File: src/rtl/ram_arb_pkg.sv
// Shared types for the RAM port arbiter: response tag and one-hot decode.
// ENABLE/DISABLE match the RAM's OUTREG encoding.
package ram_arb_pkg;

    localparam int DISABLE = 0;
    localparam int ENABLE  = 1;

    // Upper bounds so the tag and decoder can live outside the parameterized module
    localparam int MAX_REQ = 256;
    localparam int MAX_IDW = 8;

    typedef struct packed {
        logic               valid;
        logic [MAX_IDW-1:0] id;
    } rsp_tag_t;

    function automatic logic [MAX_IDW-1:0] onehot2idx(input logic [MAX_REQ-1:0] onehot);
        logic [MAX_IDW-1:0] idx;
        idx = '0;
        for (int i = 0; i < MAX_REQ; i++)
            if (onehot[i]) idx = idx | MAX_IDW'(i);
        return idx;
    endfunction

endpackage

File: src/rtl/rr_arbiter.sv
// Combinational round-robin grant: first asserted request at or after ptr, wrapping.
module rr_arbiter #(
    parameter int REQ = 4,
    parameter int IDW = $clog2(REQ)
) (
    input  logic [REQ-1:0] req,
    input  logic [IDW-1:0] ptr,
    output logic [REQ-1:0] grant
);

    always_comb begin
        logic           found;
        logic [IDW-1:0] idx;
        grant = '0;
        found = 1'b0;
        idx   = '0;
        for (int k = 0; k < REQ; k++) begin
            idx = IDW'((int'(ptr) + k) % REQ);
            if (!found && req[idx]) begin
                grant[idx] = 1'b1;
                found      = 1'b1;
            end
        end
    end

endmodule

File: src/rtl/ram_arb.sv
// Round-robin arbiter sharing one RAM port among REQ requesters, with tagged read responses.
// Define RAM_ARB_LOCK_EN to add req_lock, letting a requester hold exclusive ownership.
module ram_arb
    import ram_arb_pkg::*;
#(
    parameter int REQ    = 4,
    parameter int DATA   = 16,
    parameter int DEPTH  = 4,
    parameter int OUTREG = DISABLE,
    parameter int ADDR   = $clog2(DEPTH),
    parameter int IDW    = $clog2(REQ)
) (
    input  logic                      clk,
    input  logic                      reset,
    input  logic [REQ-1:0]            req_valid,
    output logic [REQ-1:0]            req_ready,
    input  logic [REQ-1:0]            req_rw_,
    input  logic [REQ-1:0][ADDR-1:0]  req_addr,
    input  logic [REQ-1:0][DATA-1:0]  req_wdata,
`ifdef RAM_ARB_LOCK_EN
    input  logic [REQ-1:0]            req_lock,
`endif
    output logic [REQ-1:0]            rsp_valid,
    output logic [DATA-1:0]           rsp_data,
    output logic                      ram_en,
    output logic                      ram_rw_,
    output logic [ADDR-1:0]           ram_addr,
    output logic [DATA-1:0]           ram_wdata,
    input  logic [DATA-1:0]           ram_rdata
);

    logic [IDW-1:0]     ptr;
    logic [IDW-1:0]     gidx;
    logic [REQ-1:0]     eligible;
    logic [REQ-1:0]     grant;
    logic [MAX_REQ-1:0] grant_ext;
    logic               xfer;
    logic               rd_xfer;
    rsp_tag_t           tag;

`ifdef RAM_ARB_LOCK_EN
    logic           owner_vld;
    logic [IDW-1:0] owner;

    // An owner masks everyone else out, even while it has nothing to send
    always_comb begin
        eligible = req_valid & {REQ{~reset}};
        if (owner_vld) eligible = eligible & (REQ'(1) << owner);
    end

    always_ff @(posedge clk) begin
        if (reset) begin
            owner_vld <= 1'b0;
            owner     <= '0;
        end else if (xfer) begin
            owner_vld <= req_lock[gidx];
            owner     <= gidx;
        end
    end
`else
    assign eligible = req_valid & {REQ{~reset}};
`endif

    rr_arbiter #(.REQ(REQ), .IDW(IDW)) u_rr (
        .req   (eligible),
        .ptr   (ptr),
        .grant (grant)
    );

    always_comb begin
        grant_ext = '0;
        grant_ext[REQ-1:0] = grant;
    end

    assign gidx      = IDW'(onehot2idx(grant_ext));
    assign xfer      = |grant;
    assign rd_xfer   = xfer & req_rw_[gidx];
    assign req_ready = grant;
    assign ram_en    = xfer;
    assign ram_rw_   = rd_xfer;
    assign ram_addr  = xfer ? req_addr[gidx]  : '0;
    assign ram_wdata = xfer ? req_wdata[gidx] : '0;

    always_ff @(posedge clk) begin
        if (reset)     ptr <= '0;
        else if (xfer) ptr <= (gidx == IDW'(REQ-1)) ? '0 : gidx + 1'b1;
    end

    always_ff @(posedge clk) begin
        if (reset) begin
            tag <= '0;
        end else begin
            tag.valid <= rd_xfer;
            tag.id    <= MAX_IDW'(gidx);
        end
    end

    // Gated by reset so a read granted just before reset never answers
    always_comb begin
        rsp_valid = '0;
        for (int i = 0; i < REQ; i++)
            if (tag.valid && tag.id == MAX_IDW'(i)) rsp_valid[i] = ~reset;
    end

    generate
        if (OUTREG == DISABLE) begin : g_cap
            logic [DATA-1:0] rsp_q;
            always_ff @(posedge clk) begin
                if (reset)        rsp_q <= '0;
                else if (rd_xfer) rsp_q <= ram_rdata;
            end
            assign rsp_data = rsp_q;
        end else begin : g_pass
            assign rsp_data = ram_rdata;
        end
    endgenerate

endmodule

File: config.mk
export PLATFORM = ihp-sg13g2
export DESIGN_NAME = ram_arb
export DESIGN_NICKNAME = d
export VERILOG_FILES = /design/src/rtl/ram_arb_pkg.sv /design/src/rtl/rr_arbiter.sv /design/src/rtl/ram_arb.sv
export SDC_FILE = /design/constraint.sdc
export NUM_CORES = 1
export LEC_CHECK = 0
export BUFFER_PORTS_ARGS = -buffer_cell sg13g2_buf_2
export CAP_MARGIN = 15
export CORE_ASPECT_RATIO = 0.8
export CORE_MARGIN = 20
export CORE_UTILIZATION = 30
export CTS_BUF_LIST = sg13g2_buf_8
export CTS_CLUSTER_SIZE = 8
export DETAILED_ROUTE_END_ITERATION = 12
export SYNTH_ARGS = -nofsm -noshare
export SYNTH_HDL_FRONTEND = slang
export SYNTH_SLANG_ARGS = --single-unit
File: constraint.sdc
create_clock -name clk -period 3.95 [get_ports clk]
set_input_delay 0.1975 -clock clk [delete_from_list [all_inputs] [get_ports clk]]
set_output_delay 0.1975 -clock clk [all_outputs]
set_load 0.05 [all_outputs]
# After elaboration in Yosys (flattened, before gate mapping)
# Index checks and enable logic that the tools add are counted.
[op_classes]
n_eq_ne = 4
reduce_logical = 16
bitwise_logic = 6
order_cmp = 9
muxes = 39
addsub = 4
[ops]
columns = ["operator", "n"]
rows = [
  ["binary-select mux 16 bit (select 2 bit)", 1],
  ["two-way mux 16 bit", 2],
  ["two-way mux 1 bit", 17],
  ["equality test 8 x 2 -> 1 bit (second input constant)", 2],
  ["two-way mux 4 bit", 4],
  ["< comparator 2 x 3 -> 1 bit (second input constant)", 5],
  ["bitwise OR 4 bit", 3],
  ["logical AND 1 bit", 11],
  ["binary-select mux 1 bit (select 2 bit)", 5],
  ["two-way mux 2 bit", 5],
  ["demux 1 bit (select 2 bit)", 4],
  ["equality test 8 x 1 -> 1 bit (second input constant)", 1],
  [">= comparator 2 x 1 -> 1 bit (second input constant)", 4],
  ["logical NOT 8 bit", 1],
  ["adder 2 x 1 -> 2 bit (second input constant)", 2],
  ["adder 2 bit (second input constant)", 2],
  ["bitwise AND 4 bit", 1],
  ["binary-select mux 2 bit (select 2 bit)", 1],
  ["OR reduction 4 bit", 1],
  ["logical NOT 1 bit", 3],
  ["equality test 2 bit (second input constant)", 1],
  ["bitwise AND 1 bit", 1],
  ["inverter 1 bit", 1],
]
[word_totals]
ff_bits = 27
inputBits = 98
out_inout_bits = 44

# Depth between registers and ports, before layout
[logic_depth]
word_depth = 20
mapped_depth = 9

# Modules after synthesis
# Synthesis repeated with hierarchy kept, for this count alone.
[hier_totals]
hier_cells = 212
area_unflattened_um2 = 3132.8
[by_module_without_submodules]
columns = ["module", "n_inst", "area_each_um2", "cells_per_inst"]
rows = [
  ["ram_arb", 1, 2942.3, 191],
  ["rr_arbiter", 1, 190.5, 21],
]

# Worst setup path after synthesis
# Ideal clock, no wire load.
[synth_timing]
kind = "input-to-output"
startpoint = "in reset"
endpoint = "out rsp_valid[0]"
path_buffers = 3
t_arrival_ns = 1.298
path_stages = 4
required_ns = 3.753
path_slack_ns = 2.454
path_cell_list = "buf_1 > buf_1 > buf_1 > nor4_1"
[synth_via]
elab_chain_len = 2
[synth_rtl]
columns = ["item", "line_no", "rtl"]
rows = [
  ["start, declared", "ram_arb.sv:14", "input logic reset,"],
  ["inverter 1 bit", "ram_arb.sv:102", "if (tag.valid && tag.id == MAX_IDW'(i)) rsp_valid[i] = ~reset;"],
  ["two-way mux 1 bit", "ram_arb.sv:102", ""],
  ["end, declared", "ram_arb.sv:23", "output logic [REQ-1:0] rsp_valid,"],
]
# Every way passes these cells.

# Final worst setup path
[layout_timing]
startpoint = "reg ptr[1]"
endpoint = "out ram_wdata[9]"
[layout_via]
elab_chain_len = 18
[layout_rtl]
columns = ["item", "line_no", "rtl"]
rows = [
  ["start, declared", "ram_arb.sv:32", "logic [IDW-1:0] ptr;"],
  ["start signal, assigned", "ram_arb.sv:86", "else if (xfer) ptr <= (gidx == IDW'(REQ-1)) ? '0 : gidx + 1'b1;"],
  ["branches (longest 11 deep; another with < comparator 2 x 3 -> 1 bit)", "--", ""],
  ["two-way mux 4 bit *", "rr_arbiter.sv:19", "if (!found && req[idx]) begin"],
  ["two-way mux 1 bit", "ram_arb_pkg.sv:21", "if (onehot[i]) idx = idx | MAX_IDW'(i);"],
  ["two-way mux 2 bit (2 in series)", "ram_arb_pkg.sv:21", ""],
  ["binary-select mux 16 bit (select 2 bit)", "ram_arb.sv:82", "assign ram_wdata = xfer ? req_wdata[gidx] : '0;"],
  ["two-way mux 16 bit (implied by the code)", "ram_arb.sv:82", ""],
  ["two-way mux 16 bit *", "ram_arb.sv:82", ""],
  ["end, declared", "ram_arb.sv:28", "output logic [DATA-1:0] ram_wdata,"],
]
# Mark *: on every way between the ends. The select of a mux whose other input is x is not followed.

==> flow_summary.ini <==
[worst_hold_path]
min_path_type = input port to flip-flop
hold_depth = 4
worstHoldStart = ram_rdata[4]
holdPathEnd = rsp_data[4]$_SDFFE_PP0P_

[floorplanning]
start_util_pct = 30.9
nWellTaps = 0
core_area_sq_um = 14300
rows = 28
fp.dieH_microns = 149
die_w_microns = 176
io_pins = 142
dieArea_sq_um = 26100

[sta]
setup-tns-final_ns = 0
fin_hold_ws_ns = 0.350
min_period_ns = 2.27
slew_violations = 0
finalHoldViolations = 0
tightest_slew_ns = 0.514
clock-skew-final_ns = 0.000948
timing.fmax_mhz = 441
relSlewSlack_pct = 79.5
fin_crit_sh_pct = 57.4
rsz0062_at_grt = no
setup_slack_ns = 1.68
drv_fanout = 0
setup_viol = 0

[route]
wl_per_cell_microns = 26.3
drt-initial-drc-count = 202
antenna_left = 0
drc = 0
wl_metal3_microns = 5750
drt-metal2-wl_microns = 7790
totalWireLength_microns = 13900
first_pass_iters = 4
vias_per_cell = 5.82
vias = 3084
dr_wl_metal4_microns = 403

[synth]
syn_area_sq_um = 4430
yosysTopAreaCellShare_pct = 23.2
synth-seq-cells = 21
yosysWarnings = 1
synth_cells = 350
synth_top_area_cell = dfrbpq_1
synth.area.top_cells = dfrbpq_1 23%, a221oi_1 12%, nand4_1 8.6%
ys.flop_type = dfrbpq_1
seq_area_frac_synth_pct = 23.2
ys_types = 26
syn_avg_cell_area_sq_um = 12.6

[critical_path]
cp_cell_sequence = mux2_1 -> a221oi_1 -> nand2_2 -> buf_1 -> buf_1 -> buf_1 -> mux2_1 -> a21o_1 -> buf_2
path_max_fanout = 8
reg2reg_depth = 11
r2r_start = ptr[1]$_SDFFE_PP0P_
crit_path_frequent_cell = buf_1
critPathMaxStageDelay_ns = 0.45
worstPathArrival_ns = 2.07
cp_slowest_cell = a221oi_1
cp.required_ns = 3.75
path_delay_family = buffers and inverters
worst_setup_path_start_kind = flip-flop
r2r-end = rsp_data[11]$_SDFFE_PP0P_
path_buf_inv = 4
rrSetupSlack_ns = 1.81
path_class = flip-flop to output port
crit_cells = 9
cp-end-kind = output port

[layout]
n_fill_cell = 962
ff_latch_area_sq_um = 1030
nets = 627
final_common_cell = buf_2
area_delta_synth_final_pct = 34.0
multi_input_area_sq_um = 2820
drive_above_1_share_pct = 27.9
num_antenna_cells = 0
mostFrequentLayoutCells = 141 x buf_2, 49 x buf_1, 36 x a221oi_1

[clock_network]
clockRootBuffer = buf_8
clockBufferDepth = 2
tritoncts = done
cts_buffers = 5
cts_resized = 0
clock-sinks = 21
postCtsSetupRepairBufs = 0
clkTransAtPathRegs_ns = 0.03
hold_buffers = 0
clk_latency_ns = 0.14
htreeDepth = 2

[power]
power.total_w = 0.000909
ir_drop_v = 0.00128
total_leakage_power_nw = 545
power_density_nw_per_um2 = 153

[global_routing]
grt_antenna_before_repair = 0
grt-ovfl-total = 0
grt_pass1_wl_microns = 20600
grt_pass1_vias = 3115
grt_max_degree = 9
grt.total_usage_pct = 6.99

[flow_run]
drv_cap = 0

[placement]
post-place-ws_ns = 1.82
port_buffers = 141
hpwl_microns = 11900
place_congestion = 0.531

[outcome]
status = complete, no violations
## stage by stage
step / cell area [sq um] / util, % / std cells
finish: 5930 / 41.4 / 530
global route: 5930 / 41.4 / 530
CTS: 5930 / 41.4 / 530
detailed placement: 5800 / 40.5 / 522
global placement: 5800 / 40.5 / 522
floorplan: 4570 / - / 370
## registers in the layout, indices dropped and copies added (netlist names)
register  count
ptr           2
rsp_data     16
tag           3
## worst register-to-register path, stage delays in order, from the launching register on
cell	delay [ns]
dfrbpq_1	0.20
buf_1	0.17
nand3b_1	0.11
nand4_1	0.16
inv_1	0.09
a221oi_1	0.37
buf_1	0.24
buf_1	0.18
buf_1	0.13
buf_1	0.15
or2_1	0.11
nand4_1	0.10
## layer usage
metal / global-route usage (%) / share of wire [%]
Metal2: 18.3 / 56
Metal5: 0 / 0
Metal4: 0 / 2.9
Metal3: 10.6 / 41
## worst max-delay path by stage
stage,start,endpoint,slack (ns)
6_report,ptr[1]$_SDFFE_PP0P_,ram_wdata[9],1.68
3_3_place_gp,req_valid[0],rsp_data[11]$_SDFFE_PP0P_,1.90
4_1_cts,ptr[1]$_SDFFE_PP0P_,ram_wdata[9],1.68
2_1_floorplan,reset,rsp_valid[0],2.45
5_1_grt,ptr[1]$_SDFFE_PP0P_,ram_wdata[11],1.51
3_5_place_dp,req_valid[2],ram_wdata[9],1.82
## cell families (layout without fill, tap and decap cells)
family / after synthesis / in the layout / synth area share [%]
DFF: 21 / 21 / 23.2
buffers and inverters: 68 / 228 / 12.9
other: 1 / 21 / 0.164
AOI/OAI and AO/OA: 85 / 85 / 23.8
and+or+nand+nor: 156 / 156 / 32.1
muxes: 19 / 19 / 7.79
## power breakdown
group | internal [W] | switching [W]
combinational | 0.000150 | 0.000257
clock | 0.0000956 | 0.0000574
sequential | 0.000336 | 0.0000120
## cell type report
cell class | instances | area share [%]
flip-flops and latches | 21 | 17.3
clock buffers | 5 | 1.99
clock inverters | 3 | 0.275
inverters | 30 | 2.75
multi-input cells | 260 | 47.5
tie cells | 21 | 2.57
repair buffers | 190 | 27.6
## Yosys cell counts, types with 2 or more instances
library cell / number
buf_8: 6
dfrbpq_1: 21
nand4_1: 35
buf_1: 25
nand3_1: 19
nor2_1: 22
a21oi_1: 4
a21o_1: 22
inv_1: 30
and2_1: 2
buf_4: 4
and3_1: 4
nand2_1: 24
buf_2: 3
o21ai_1: 22
or2_1: 21
mux2_1: 19
nand2b_1: 5
a221oi_1: 36
nor2b_1: 20
No activity file was read; power rests on OpenSTA's default activity.
